===== src/rtl/axis_vio_burst_driver_if.sv =====
// AXI-Stream bundle driven by axis_vio_burst_driver.
// The master modport is the stream source; the slave modport is the consuming block.
interface axis_vio_burst_driver_if #(
    parameter int DATA_W = 64
);
    logic [DATA_W-1:0]   tdata;
    logic                tvalid;
    logic                tready;
    logic                tlast;
    logic [DATA_W/8-1:0] tkeep;
    logic                tuser;

    modport master (output tdata, tvalid, tlast, tkeep, tuser, input tready);
    modport slave  (input tdata, tvalid, tlast, tkeep, tuser, output tready);
endinterface


===== src/rtl/axis_vio_burst_driver.sv =====
// VIO-triggered AXI-Stream burst source with status counters and an LED heartbeat.
// Optional watchdog abort on a stalled stream is built when AXIS_DRV_TIMEOUT_EN is defined.
module axis_vio_burst_driver #(
    parameter int DATA_W = 64,
    parameter int LEN_W  = 8,
    parameter int HB_W   = 27,
    parameter int TO_W   = 16
) (
    input  logic                   clock,
    input  logic                   reset,
    input  logic                   start,
    input  logic [LEN_W-1:0]       burst_len,
    input  logic [DATA_W-1:0]      seed,
    input  logic [DATA_W-1:0]      step,
    input  logic                   mode_inc,
    axis_vio_burst_driver_if.master m_axis,
    output logic                   busy,
    output logic                   done,
    output logic [LEN_W-1:0]       beats_sent,
    output logic [15:0]            bursts_done,
    output logic                   timeout_err,
    output logic                   heartbeat
);

    typedef enum logic [1:0] {
        IDLE = 2'd0,
        SEND = 2'd1,
        DONE = 2'd2
    } state_t;

    state_t            state, state_nxt;
    logic              start_q;
    logic              rise;
    logic              hs;
    logic              last_beat;
    logic              wd_abort;
    logic [LEN_W-1:0]  len_q;
    logic [DATA_W-1:0] cur_q;
    logic [DATA_W-1:0] step_q;
    logic              mode_q;
    logic [HB_W-1:0]   hb_cnt;

    // A held level must not retrigger, so only the 0->1 transition counts.
    assign rise      = start & ~start_q;
    assign hs        = (state == SEND) & m_axis.tready;
    assign last_beat = (beats_sent == len_q - LEN_W'(1));

    // Stream outputs decode straight from registers, so an async reset clears them at once.
    assign m_axis.tvalid = (state == SEND);
    assign m_axis.tdata  = cur_q;
    assign m_axis.tuser  = m_axis.tvalid & (beats_sent == '0);
    assign m_axis.tlast  = m_axis.tvalid & last_beat;
    assign m_axis.tkeep  = {(DATA_W/8){m_axis.tvalid}};
    assign busy          = (state == SEND);
    assign done          = (state == DONE);
    assign heartbeat     = hb_cnt[HB_W-1];

    always_ff @(posedge clock or posedge reset) begin
        if (reset) state <= IDLE;
        else       state <= state_nxt;
    end

    always_comb begin
        // NOTE: default first so every path assigns state_nxt and no latch is inferred.
        state_nxt = state;
        case (state)
            IDLE: if (rise) state_nxt = SEND;
            SEND: begin
                if (wd_abort)            state_nxt = IDLE;
                else if (hs && last_beat) state_nxt = DONE;
            end
            DONE:    state_nxt = IDLE;
            default: state_nxt = IDLE;
        endcase
    end

    // NOTE: sequential state uses non-blocking assignments so all registers update from pre-edge values.
    always_ff @(posedge clock or posedge reset) begin
        if (reset) begin
            start_q     <= 1'b0;
            len_q       <= '0;
            cur_q       <= '0;
            step_q      <= '0;
            mode_q      <= 1'b0;
            beats_sent  <= '0;
            bursts_done <= '0;
            hb_cnt      <= '0;
        end else begin
            start_q <= start;
            hb_cnt  <= hb_cnt + HB_W'(1);
            if (state == IDLE && rise) begin
                len_q      <= (burst_len == '0) ? LEN_W'(1) : burst_len;
                cur_q      <= seed;
                step_q     <= step;
                mode_q     <= mode_inc;
                beats_sent <= '0;
            end
            if (hs) begin
                beats_sent <= beats_sent + LEN_W'(1);
                if (mode_q) cur_q <= cur_q + step_q;
            end
            if (state == DONE) bursts_done <= bursts_done + 16'd1;
        end
    end

`ifdef AXIS_DRV_TIMEOUT_EN
    localparam logic [TO_W-1:0] WD_LIMIT = {TO_W{1'b1}} - TO_W'(1);

    logic [TO_W-1:0] wd_cnt;
    logic            timeout_q;

    // Abort on the stall cycle that carries the count to all-ones.
    assign wd_abort    = (state == SEND) & ~m_axis.tready & (wd_cnt == WD_LIMIT);
    assign timeout_err = timeout_q;

    always_ff @(posedge clock or posedge reset) begin
        if (reset) begin
            wd_cnt    <= '0;
            timeout_q <= 1'b0;
        end else begin
            if (state == SEND && !m_axis.tready) wd_cnt <= wd_cnt + TO_W'(1);
            else                                 wd_cnt <= '0;
            if (wd_abort) timeout_q <= 1'b1;
        end
    end
`else
    assign wd_abort    = 1'b0;
    assign timeout_err = 1'b0;
`endif

endmodule


===== src/flat_wrapper.sv =====
// flat-port wrapper written by rule: the top's interface ports become plain ports
module axis_vio_burst_driver_flat 
#(
    parameter int DATA_W = 64,
    parameter int LEN_W  = 8,
    parameter int HB_W   = 27,
    parameter int TO_W   = 16
)
  (clock, reset, start, burst_len, seed, step, mode_inc, busy, done, beats_sent, bursts_done, timeout_err, heartbeat, m_axis_tdata, m_axis_tvalid, m_axis_tlast, m_axis_tkeep, m_axis_tuser, m_axis_tready);
  axis_vio_burst_driver_if #(.DATA_W(DATA_W)) m_axis_i ();
  input  logic clock;
  input  logic reset;
  input  logic start;
  input  logic [LEN_W-1:0] burst_len;
  input  logic [DATA_W-1:0] seed;
  input  logic [DATA_W-1:0] step;
  input  logic mode_inc;
  output logic busy;
  output logic done;
  output logic [LEN_W-1:0] beats_sent;
  output logic [15:0] bursts_done;
  output logic timeout_err;
  output logic heartbeat;
  output wire logic [$bits(m_axis_i.tdata)-1:0] m_axis_tdata;
  output wire logic [$bits(m_axis_i.tvalid)-1:0] m_axis_tvalid;
  output wire logic [$bits(m_axis_i.tlast)-1:0] m_axis_tlast;
  output wire logic [$bits(m_axis_i.tkeep)-1:0] m_axis_tkeep;
  output wire logic [$bits(m_axis_i.tuser)-1:0] m_axis_tuser;
  input wire logic [$bits(m_axis_i.tready)-1:0] m_axis_tready;
  assign m_axis_tdata = m_axis_i.tdata;
  assign m_axis_tvalid = m_axis_i.tvalid;
  assign m_axis_tlast = m_axis_i.tlast;
  assign m_axis_tkeep = m_axis_i.tkeep;
  assign m_axis_tuser = m_axis_i.tuser;
  assign m_axis_i.tready = m_axis_tready;
  axis_vio_burst_driver #(.DATA_W(DATA_W), .LEN_W(LEN_W), .HB_W(HB_W), .TO_W(TO_W)) u_core (.clock(clock), .reset(reset), .start(start), .burst_len(burst_len), .seed(seed), .step(step), .mode_inc(mode_inc), .m_axis(m_axis_i), .busy(busy), .done(done), .beats_sent(beats_sent), .bursts_done(bursts_done), .timeout_err(timeout_err), .heartbeat(heartbeat));
endmodule

===== config.mk =====
export PLATFORM = asap7
export DESIGN_NAME = axis_vio_burst_driver_flat
export DESIGN_NICKNAME = d
export VERILOG_FILES = /design/src/rtl/axis_vio_burst_driver_if.sv /design/src/rtl/axis_vio_burst_driver.sv /design/src/flat_wrapper.sv
export SDC_FILE = /design/constraint.sdc
export NUM_CORES = 1
export LEC_CHECK = 0
export BUFFER_PORTS_ARGS = -buffer_cell BUFx3_ASAP7_75t_R
export CELL_PAD_IN_SITES_DETAIL_PLACEMENT = 2
export CELL_PAD_IN_SITES_GLOBAL_PLACEMENT = 2
export CORE_ASPECT_RATIO = 0.6
export CORE_UTILIZATION = 39
export CORNER = TC
export CTS_CLUSTER_SIZE = 12
export DETAILED_ROUTE_END_ITERATION = 12
export GPL_ROUTABILITY_DRIVEN = 1
export PLACE_DENSITY = 0.86
export SETUP_SLACK_MARGIN = 30.0
export SLEW_MARGIN = 10
export SYNTH_ARGS = -nofsm -noshare
export SYNTH_HDL_FRONTEND = slang
export SYNTH_SLANG_ARGS = --single-unit
export TNS_END_PERCENT = 5

===== constraint.sdc =====
# times in ps, capacitances in fF
create_clock -name clock -period 736 [get_ports clock]
set_input_delay 147.2 -clock clock [delete_from_list [all_inputs] [get_ports clock]]
set_output_delay 147.2 -clock clock [all_outputs]
set_load 1 [all_outputs]

==> flow_metrics.env, run 1 <==
export IMPL_finalCritPeriodShare_pct=77.1
export IMPL_port_buffers=242
export IMPL_netlist_instances=1756
export IMPL_drt_pass1_iter_count=4
export IMPL_die_area_sq_um=707
export IMPL_comb_power_share_pct=68.5
export IMPL_yosysTopAreaCell="DFFASRHQNx1"
export IMPL_post_dp_hpwl_mm=5.40
export IMPL_critPathArrivalTime_ps=631
export IMPL_wl_m2_mm=2.97
export IMPL_drcViolationCount=0
export IMPL_grt_util_all_layers_pct=11.7
export IMPL_slew_violations=0
export IMPL_cp_top_family="simple AND/OR/NAND/NOR gates"
export IMPL_critPathMaxFanout=5
export IMPL_outcome="complete, no violations"
export IMPL_io_pins=244
export IMPL_cts_sinks=191
export IMPL_skew_ps=10.8
export IMPL_power_frac_clock_pct=10.1
export IMPL_grt_pass1_wl_mm=10.2
export IMPL_setup_violations=0
export IMPL_fin_util_pct=45.0
export IMPL_place_inst=2243
export IMPL_crit_cells=9
export IMPL_m3_length_mm=3.08
export IMPL_gp_congestion=0.603
export IMPL_ys_ff_latch=191
export IMPL_async_reset_ff_share_pct=100
export IMPL_drive_gt1_share_pct=41.3
export IMPL_p_seq_share_pct=21.5
export IMPL_syn_avg_cell_area_sq_um=0.134
export IMPL_gr_usage_m4_pct=4.36
export IMPL_synth_distinct_cells=43
export IMPL_fin_crit_ps=568
export IMPL_wl_per_cell_um=3.06
export IMPL_cts_setup_buffers=0
export IMPL_synth_top_area_share_pct=30.9
export IMPL_drv_cap=0
export IMPL_core_sq_um=597
export IMPL_synth_most_common_cell="DFFASRHQNx1"
export IMPL_gr_usage_m3_pct=21.4
export IMPL_hold_viol_final=0
export IMPL_path_cells="OR5x1 -> OR5x1 -> OR5x1 -> OR3x1 -> OR5x1 -> OR3x1 -> OR3x1 -> OR3x1 -> XOR2x2"
export IMPL_grt_setup_unrepaired="false"
export IMPL_cts_tree="built"
export IMPL_cp_end_kind="register"
export IMPL_worst_pin_slew_ps=287
export IMPL_ys_top_cells_by_area="DFFASRHQNx1 (31%), XOR2x2 (6.2%), OA21x2 (5.3%)"
export IMPL_drtAntennaViolNets=0
export IMPL_p_int_uw=1740
export IMPL_busiest_layer="M2"
export IMPL_yosysSeqAreaShare_pct=30.9
export IMPL_tns_ps=0
export IMPL_final_cells=2275
export IMPL_start_kind="register"
export IMPL_synth_common_cells="DFFASRHQNx1 (191), INVx1 (142), NAND2x1 (129), BUFx2 (127), OA21x2 (122)"
export IMPL_whs_ps=61.6
export IMPL_p_sw_uw=1500
export IMPL_power_leakage_uw=0.201
export IMPL_cp_required_ps=800
export IMPL_synthToLayoutAreaGrowth_pct=14.6
export IMPL_critPathBufInv=0
export IMPL_cts_hold_buf=0
export IMPL_ctsResizeCount=0
export IMPL_synth_main_ff_cell="DFFASRHQNx1"
export IMPL_cts_root_buf="BUFx8"
export IMPL_cts_max_level=4
export IMPL_ys_warn_count=1
export IMPL_rr_worst_depth=9
export IMPL_worstSetupPathType="register to register"
export IMPL_die_width_um=33.7
export IMPL_synthesis_area_sq_um=235
export IMPL_grt_ovfl_total=0
export IMPL_wl_m4_um=713
export IMPL_path_clk_slew_ps=17
export IMPL_n_antenna_cell=0
export IMPL_fmax_mhz=1760
export IMPL_cts_buffers_inserted=17
export IMPL_insertion_delay_ps=87
export IMPL_initial_utilization_pct=39.3
export IMPL_power_density_mw_per_mm2=12100
export IMPL_ir_drop_v=0.00291
export IMPL_hp_class="register to register"
export IMPL_grt_pass1_vias=17600
export IMPL_max_stage_delay_ps=78
export IMPL_vias=18900
export IMPL_m2_usage_pct=29.0
export IMPL_die_h_um=21.0
export IMPL_slew_headroom_pct=10.4
export IMPL_slowest_stage="DFFASRHQNx1"
export IMPL_detail_route_vias_per_cell=8.30
export IMPL_grt_max_degree=127
export IMPL_totalWireLength_mm=6.97
export IMPL_cts_buffer_depth=2
export IMPL_drtIter0Drc=417
export IMPL_min_path_cells=0
export IMPL_row_count=70
export IMPL_nNetsFinal=2228
export IMPL_p_sw_share_pct=46.3
-- power groups by stage --
stage	logic (uW)	registers, uW	clock network [uW]
2_1_floorplan	2010	538	0
3_3_place_gp	2170	693	0
3_5_place_dp	2200	700	0
4_1_cts	2210	694	331
5_1_grt	2310	710	340
6_report	2220	696	327
-- per-layer routing --
layer | part of all wire (%) | up-vias
M7 | 0 | -
M6 | 0 | 0
M5 | 2.9 | 2
M4 | 10 | 210
M3 | 44 | 1111
M2 | 43 | 10900
M1 | - | 6645
-- cell families after synthesis --
group           share of synthesized area [%]
other cells                            0.0373
buf+inv                                  6.76
xor+xnor                                 10.7
compound gates                           28.8
fa+ha+maj                                1.32
flops                                    30.9
simple gates                             21.5
-- area by class of cell --
cell class                      count  area, sq um
Tap cell                          176         5.13
Timing Repair Buffer              252         22.3
Inverter                          142         6.25
Sequential cell                   191         72.4
Multi-Input combinational cell   1290          146
Tie cell                          192         8.40
Clock inverter                     12         2.29
Clock buffer                       20         5.79
Fill cell                        3737          328
-- through the flow --
step	setup WS (ps)	total power (uW)	area, sq um
after global routing	151	3360	269
after detailed placement	175	2900	261
after floorplan	66.2	2550	243
final	168	3250	269
after global placement	186	2870	261
after CTS	167	3240	269
-- worst register-to-register path, delay by kind of cell (launching register included) --
kind / cells / stage delay, ps
and+or+nand+nor: 8 / 432
DFF: 1 / 78
xor gates and xnor gates: 1 / 35
-- state kept, by name (all words and copies together), names as in the netlist --
| signal | cells |
|---|---|
| u_core.m_axis.tdata | 64 |
| u_core.step_q | 64 |
| u_core.hb_cnt | 27 |
| u_core.bursts_done | 16 |
| u_core.beats_sent | 8 |
| u_core.len_q | 8 |
| u_core.state | 2 |
| u_core.mode_q | 1 |
| u_core.start_q | 1 |
-- final timing paths --
kind	to	start	slack (ps)
max	u_core.hb_cnt[25]	u_core.hb_cnt[0]	168
min	u_core.hb_cnt[0]	u_core.hb_cnt[0]	62
max reg2reg	u_core.hb_cnt[25]	u_core.hb_cnt[0]	168
min reg2reg	u_core.hb_cnt[0]	u_core.hb_cnt[0]	62
max in group asynchronous	u_core.m_axis.tdata[24]	reset	435
min in group asynchronous	u_core.bursts_done[2]	reset	83
-- placed cells by master, fill, tap and decap left out, types with 11 or more instances in the layout --
cell type and count:
NOR2x1 39, TIEHIx1 191, BUFx3 249, INVx1 141, DFFASRHQNx1 191, OR3x1 43, OAI22x1 12, AND4x1 67
AO32x1 41, AO221x1 29, AND3x1 40, BUFx16f 16, AOI211x1 26, OAI21x1 82, NAND2x1 129, OA22x2 12
XNOR2x2 65, OA211x2 47, OA21x2 122, OR4x1 11, AO21x1 113, MAJx2 22, AND2x2 103, OR2x2 92
XOR2x2 90, AOI21x1 25, AO211x2 16
(Power assumes the default switching activity.)
==> run 2, diff against run 1 <==
- ABC_AREA: not set -> 1
- clock period: 736 -> 540 ps (I/O delays scaled with it)
==> run 2 against run 1 <==
Net effect:
- combinational power is 55% higher
- worst hold slack worse by 37 ps
- flip-flop and latch count did not move
- worst setup slack lost 110 ps
- clock skew up 5.6 ps
- core utilization increased by 0.12 points
- die area rose by 5.5%
- final cell count increased by 12%
- wire length is 5.0% higher
- critical path type is now register to primary output
- largest power group unchanged
==> flow_metrics.env, run 2 <==
export IMPL_slew_headroom_pct=28.5
export IMPL_path_clk_slew_ps=17
export IMPL_m3_length_mm=3.11
export IMPL_cp_end_kind="primary output"
export IMPL_cts_root_buf="BUFx8"
export IMPL_wl_per_cell_um=2.87
export IMPL_grt_pass1_wl_mm=10.8
export IMPL_tns_ps=0
export IMPL_grt_util_all_layers_pct=11.8
export IMPL_netlist_instances=1982
export IMPL_slew_violations=0
export IMPL_final_common_cell="NOR2x1"
export IMPL_finalCritPeriodShare_pct=89.9
export IMPL_fill_cells=4116
export IMPL_skew_ps=16.4
export IMPL_port_buffers=242
export IMPL_cts_max_level=4
export IMPL_power_leakage_uw=0.202
export IMPL_nNetsFinal=2496
export IMPL_synth_main_ff_cell="DFFASRHQNx1"
export IMPL_row_count=72
export IMPL_die_area_sq_um=746
export IMPL_min_path_cells=1
export IMPL_grt_pass1_vias=18300
export IMPL_ys_ff_latch=191
export IMPL_syn_avg_cell_area_sq_um=0.125
export IMPL_yosysTopAreaCell="DFFASRHQNx1"
export IMPL_reg2reg_slack_ps=140
export IMPL_pre_cts_slack_ps=124
export IMPL_critPathArrivalTime_ps=378
export IMPL_comb_power_share_pct=71.4
export IMPL_post_dp_hpwl_mm=6.02
export IMPL_drtIter0Drc=276
export IMPL_initial_utilization_pct=39.3
export IMPL_p_sw_share_pct=54.4
export IMPL_r2r_start="u_core.state[1]"
export IMPL_core_sq_um=633
export IMPL_power_density_mw_per_mm2=16800
export IMPL_yosysSeqAreaShare_pct=29.1
export IMPL_holdPathEnd="u_core.start_q"
export IMPL_fin_ws_ps=54.4
export IMPL_wl_m4_um=810
export IMPL_setup_violations=0
export IMPL_io_pins=244
export IMPL_fmax_mhz=2060
export IMPL_totalWireLength_mm=7.32
export IMPL_cp_required_ps=432
export IMPL_cts_tree="built"
export IMPL_cts_buffer_depth=2
export IMPL_async_reset_ff_share_pct=100
export IMPL_worstSetupPathType="register to primary output"
export IMPL_synthesis_area_sq_um=249
export IMPL_ys_top_cells_by_area="DFFASRHQNx1 (29%), OAI21x1 (11%), NOR2x1 (10%)"
export IMPL_insertion_delay_ps=94
export IMPL_placed_cell_area_sq_um=277
export IMPL_synth_distinct_cells=38
export IMPL_synth_most_common_cell="NOR2x1"
export IMPL_drtAntennaViolNets=0
export IMPL_fin_crit_ps=486
export IMPL_worst_pin_slew_ps=229
export IMPL_detail_route_vias_per_cell=7.52
export IMPL_p_sw_uw=2610
export IMPL_p_seq_share_pct=19.1
export IMPL_wl_m2_mm=3.11
export IMPL_p_int_uw=2190
export IMPL_outcome="complete, no violations"
export IMPL_die_h_um=21.6
export IMPL_grt_setup_unrepaired="false"
export IMPL_drv_cap=0
export IMPL_gp_congestion=0.643
export IMPL_grt_max_degree=79
export IMPL_cts_hold_buf=0
export IMPL_power_frac_clock_pct=9.5
export IMPL_timing_rr_end="u_core.m_axis.tdata[6]"
export IMPL_critPathMaxFanout=4
export IMPL_hp_class="primary input to register"
export IMPL_cts_buffers_inserted=17
export IMPL_finalInstanceArea_sq_um=286
export IMPL_drcViolationCount=0
export IMPL_min_delay_start="start"
export IMPL_synthToLayoutAreaGrowth_pct=14.9
export IMPL_vias=19200
export IMPL_cts_sinks=191
export IMPL_die_width_um=34.6
export IMPL_grt_ovfl_total=0
export IMPL_n_antenna_cell=0
export IMPL_synth_common_cells="NOR2x1 (297), INVx1 (227), NAND2x1 (226), OAI21x1 (225), DFFASRHQNx1 (191)"
export IMPL_ir_drop_v=0.00473
export IMPL_hold_viol_final=0
export IMPL_synth_top_area_share_pct=29.1
export IMPL_start_kind="register"
export IMPL_whs_ps=25.0
export IMPL_mostFrequentLayoutCells="NOR2x1 (297), BUFx3 (251), NAND2x1 (226)"
export IMPL_drive_gt1_share_pct=25.6
export IMPL_rr_worst_depth=6
export IMPL_drt_pass1_iter_count=4
export IMPL_ys_warn_count=1
## run 2: worst max-delay path by stage
stage          cells past startpoint       startpoint                endpoint
5_1_grt                            9  u_core.len_q[1]            m_axis_tlast
2_1_floorplan                      8  u_core.len_q[0]            m_axis_tlast
3_3_place_gp                       5    m_axis_tready  u_core.m_axis.tdata[0]
4_1_cts                            9  u_core.len_q[1]            m_axis_tlast
6_report                           9  u_core.len_q[1]            m_axis_tlast
3_5_place_dp                       5    m_axis_tready  u_core.m_axis.tdata[0]
## run 2: timing repair
item	4_1_cts	5_1_grt
setup endpoints to repair	1	0
resized for setup	0	0
hold endpoints to repair	0	0
setup buffers	1	0
## run 2: kinds of logic after synthesis
family	after synthesis	synth area share, %
flops	191	29.1
buf+inv	332	7.53
other cells	2	0.0352
xor+xnor	168	10.8
compound gates	607	27.0
fa+ha+maj	1	0.0821
simple gates	681	25.3
## run 2: area by class of cell
| type | count | area [sq um] | area share [%] |
|---|---|---|---|
| Clock inverter | 14 | 3.24 | 1.13 |
| Sequential cell | 191 | 72.4 | 25.3 |
| Inverter | 238 | 10.7 | 3.75 |
| Clock buffer | 18 | 5.38 | 1.88 |
| Timing Repair Buffer | 257 | 22.9 | 8.03 |
| Tap cell | 181 | 5.28 | 1.85 |
| Tie cell | 192 | 8.40 | 2.94 |
| Multi-Input combinational cell | 1457 | 157 | 55.1 |
## run 2: critical path, cell delays in order, from the launching register on
cell and delay [ps]:
DFFASRHQNx1 66, AND3x1 45, AND3x1 31, AND2x2 26
INVx1 16, NAND2x1 15, XOR2x2 24, AND3x1 27
AND3x1 26, BUFx3 18
## run 2: layer usage
| metal | GRT usage [%] | part of all wire, % |
|---|---|---|
| M2 | 30.5 | 42 |
| M3 | 20.8 | 43 |
| M4 | 3.88 | 11 |
| M5 | 3.18 | 3.8 |
| M6 | 0 | 0.068 |
| M7 | 0 | 0 |
## run 2: stage by stage
step / power [uW] / util [%] / instances
floorplan: 3780 / - / 2172
global placement: 4280 / 43.8 / 2515
detailed placement: 4330 / 43.8 / 2515
CTS: 4800 / 45.1 / 2548
global route: 4990 / 45.1 / 2548
finish: 4800 / 45.1 / 2548
## run 2: power groups by stage
stage,combinational (uW),clock (uW),sequential [uW]
after floorplan,2970,0,804
after global placement,3360,0,920
after detailed placement,3410,0,928
after CTS,3420,461,919
after global routing,3580,474,937
final,3430,455,920
==> run 3, diff against run 2 <==
- PLACE_DENSITY: 0.86 -> 0.91
- REMOVE_ABC_BUFFERS: not set -> 1
==> run 3 against run 2 <==
Net effect:
- worst setup slack got worse by 4.5 ps
- die area stayed put
- register-to-register slack hardly changed
- sequential share of layout area is 0.050 points higher
- wire length grew 1.1%
- clock skew fell by 0.36 ps
- global-route usage up 0.14 points
- first-iteration DRC count grew 8.0%
- count of clock-buffer cells in the layout grew 3
- critical path type unchanged
==> flow_metrics.env, run 3 (same netlist as run 2, synthesis figures left out) <==
export IMPL_grt_util_all_layers_pct=12.0
export IMPL_power_leakage_uw=0.202
export IMPL_cts_max_level=4
export IMPL_wl_m2_mm=3.09
export IMPL_drive_gt1_share_pct=25.6
export IMPL_final_cells=2548
export IMPL_tns_ps=0
export IMPL_core_sq_um=633
export IMPL_gp_congestion=0.630
export IMPL_worstSetupPathType="register to primary output"
export IMPL_min_path_cells=1
export IMPL_grt_pass1_vias=18400
export IMPL_placed_cell_area_sq_um=277
export IMPL_grt_pass1_wl_mm=10.9
export IMPL_reg2reg_slack_ps=141
export IMPL_grt_ovfl_total=0
export IMPL_drtIter0Drc=298
export IMPL_slew_violations=0
export IMPL_drcViolationCount=0
export IMPL_die_width_um=34.6
export IMPL_holdPathEnd="u_core.start_q"
export IMPL_grt_setup_unrepaired="false"
export IMPL_cp_required_ps=432
export IMPL_fmax_mhz=2040
export IMPL_synthToLayoutAreaGrowth_pct=14.7
export IMPL_cts_root_buf="BUFx8"
export IMPL_drt_pass1_iter_count=4
export IMPL_post_dp_hpwl_mm=6.07
export IMPL_fin_util_pct=45.1
export IMPL_finalCritPeriodShare_pct=90.8
export IMPL_setup_violations=0
export IMPL_mostFrequentLayoutCells="NOR2x1 (297), BUFx3 (253), NAND2x1 (226)"
export IMPL_path_clk_slew_ps=15
export IMPL_n_antenna_cell=0
export IMPL_max_stage_delay_ps=67
export IMPL_cts_buffers_inserted=17
export IMPL_critPathMaxFanout=4
export IMPL_min_delay_start="start"
export IMPL_cts_sinks=191
export IMPL_skew_ps=16.1
export IMPL_initial_utilization_pct=39.3
export IMPL_wl_per_cell_um=2.91
export IMPL_ir_drop_v=0.00448
export IMPL_power_density_mw_per_mm2=16900
export IMPL_detail_route_vias_per_cell=7.53
export IMPL_cp_common_cell="AND3x1"
export IMPL_path_cells="AND3x2 -> AND3x1 -> AND2x2 -> INVx1 -> NAND2x1 -> XOR2x2 -> AND3x1 -> AND3x1 -> BUFx3"
export IMPL_totalWireLength_mm=7.40
export IMPL_r2r_start="u_core.state[1]"
export IMPL_insertion_delay_ps=93
export IMPL_critPathArrivalTime_ps=382
export IMPL_cts_hold_buf=0
export IMPL_fill_cells=4140
export IMPL_multi_input_area_sq_um=157
export IMPL_nNetsFinal=2496
export IMPL_die_area_sq_um=746
export IMPL_drv_cap=0
export IMPL_final_common_cell="NOR2x1"
export IMPL_drtAntennaViolNets=0
export IMPL_finalInstanceArea_sq_um=285
export IMPL_port_buffers=242
export IMPL_start_kind="register"
export IMPL_vias=19200
export IMPL_regArea_sq_um=72.4
export IMPL_wl_m4_um=878
export IMPL_cp_end_kind="primary output"
export IMPL_timing_rr_end="u_core.m_axis.tdata[0]"
export IMPL_slew_headroom_pct=35.5
export IMPL_place_inst=2515
export IMPL_worst_pin_slew_ps=207
export IMPL_rr_worst_depth=6
export IMPL_die_h_um=21.6
export IMPL_cts_buffer_depth=2
export IMPL_outcome="complete, no violations"
export IMPL_io_pins=244
export IMPL_hold_viol_final=0
export IMPL_whs_ps=24.6
export IMPL_grt_max_degree=72
export IMPL_row_count=72
export IMPL_cts_tree="built"
export IMPL_slowest_stage="DFFASRHQNx1"
export IMPL_hp_class="primary input to register"
export IMPL_m3_length_mm=3.20
export IMPL_fin_crit_ps=490
## run 3: cell types whose count changed in the layout (fill, tap and decap cells not counted), moves of 2 or more
cell / before / now
INVx4: 1 / 4
BUFx3: 251 / 253
CKINVDCx8: 0 / 3
CKINVDCx10: 5 / 0
## run 3: per-layer routing
layer / GRT usage [%] / vias up
M2: 30.6 / 10800
M1: - / 6908
M7: 0 / -
M5: 2.77 / 2
M4: 4.30 / 237
M6: 0 / 0
M3: 21.3 / 1191
## run 3: critical path, delay by kind of cell (launching register included)
family / cells / cell delay (ps)
AND/OR/NAND/NOR: 6 / 165
flip-flops: 1 / 67
buffers and inverters: 2 / 37
XOR/XNOR: 1 / 24
## run 3: final cells by class
cell class | count | share of cell area [%]
multi-input combinational | 1457 | 55.2
sequential | 191 | 25.4
timing repair buffer | 257 | 7.99
inverter | 238 | 3.75
tie | 192 | 2.94
clock buffer | 21 | 2.09
tap | 181 | 1.85
clock inverter | 11 | 0.792
## run 3: power breakdown
| part | switching [uW] | internal, uW | leakage, uW |
|---|---|---|---|
| clock network | 202 | 248 | 0.0111 |
| logic | 2100 | 1330 | 0.158 |
| registers | 311 | 617 | 0.0321 |
| total | 2610 | 2200 | 0.202 |
## run 3: worst max-delay path by stage
stage | startpoint | cells past startpoint | to | slack [ps]
floorplan | start | 5 | u_core.m_axis.tdata[0] | -798
global placement | u_core.len_q[0] | 9 | m_axis_tlast | 133
detailed placement | u_core.len_q[0] | 9 | m_axis_tlast | 123
CTS | u_core.len_q[1] | 9 | m_axis_tlast | 41
global route | u_core.len_q[1] | 9 | m_axis_tlast | 35
finish | u_core.len_q[1] | 9 | m_axis_tlast | 50
## run 3: metrics by stage
step	worst slack, ps	total power [uW]
after floorplan	-798	3710
after global placement	133	4270
after detailed placement	123	4330
after CTS	40.7	4800
after global routing	35.0	4990
final	49.9	4810
## run 3: timing repair
item | CTS | global route
pin swaps | 0 | 0
gates resized for setup | 0 | 1
setup endpoints to repair | 1 | 1
setup buffers | 1 | 0
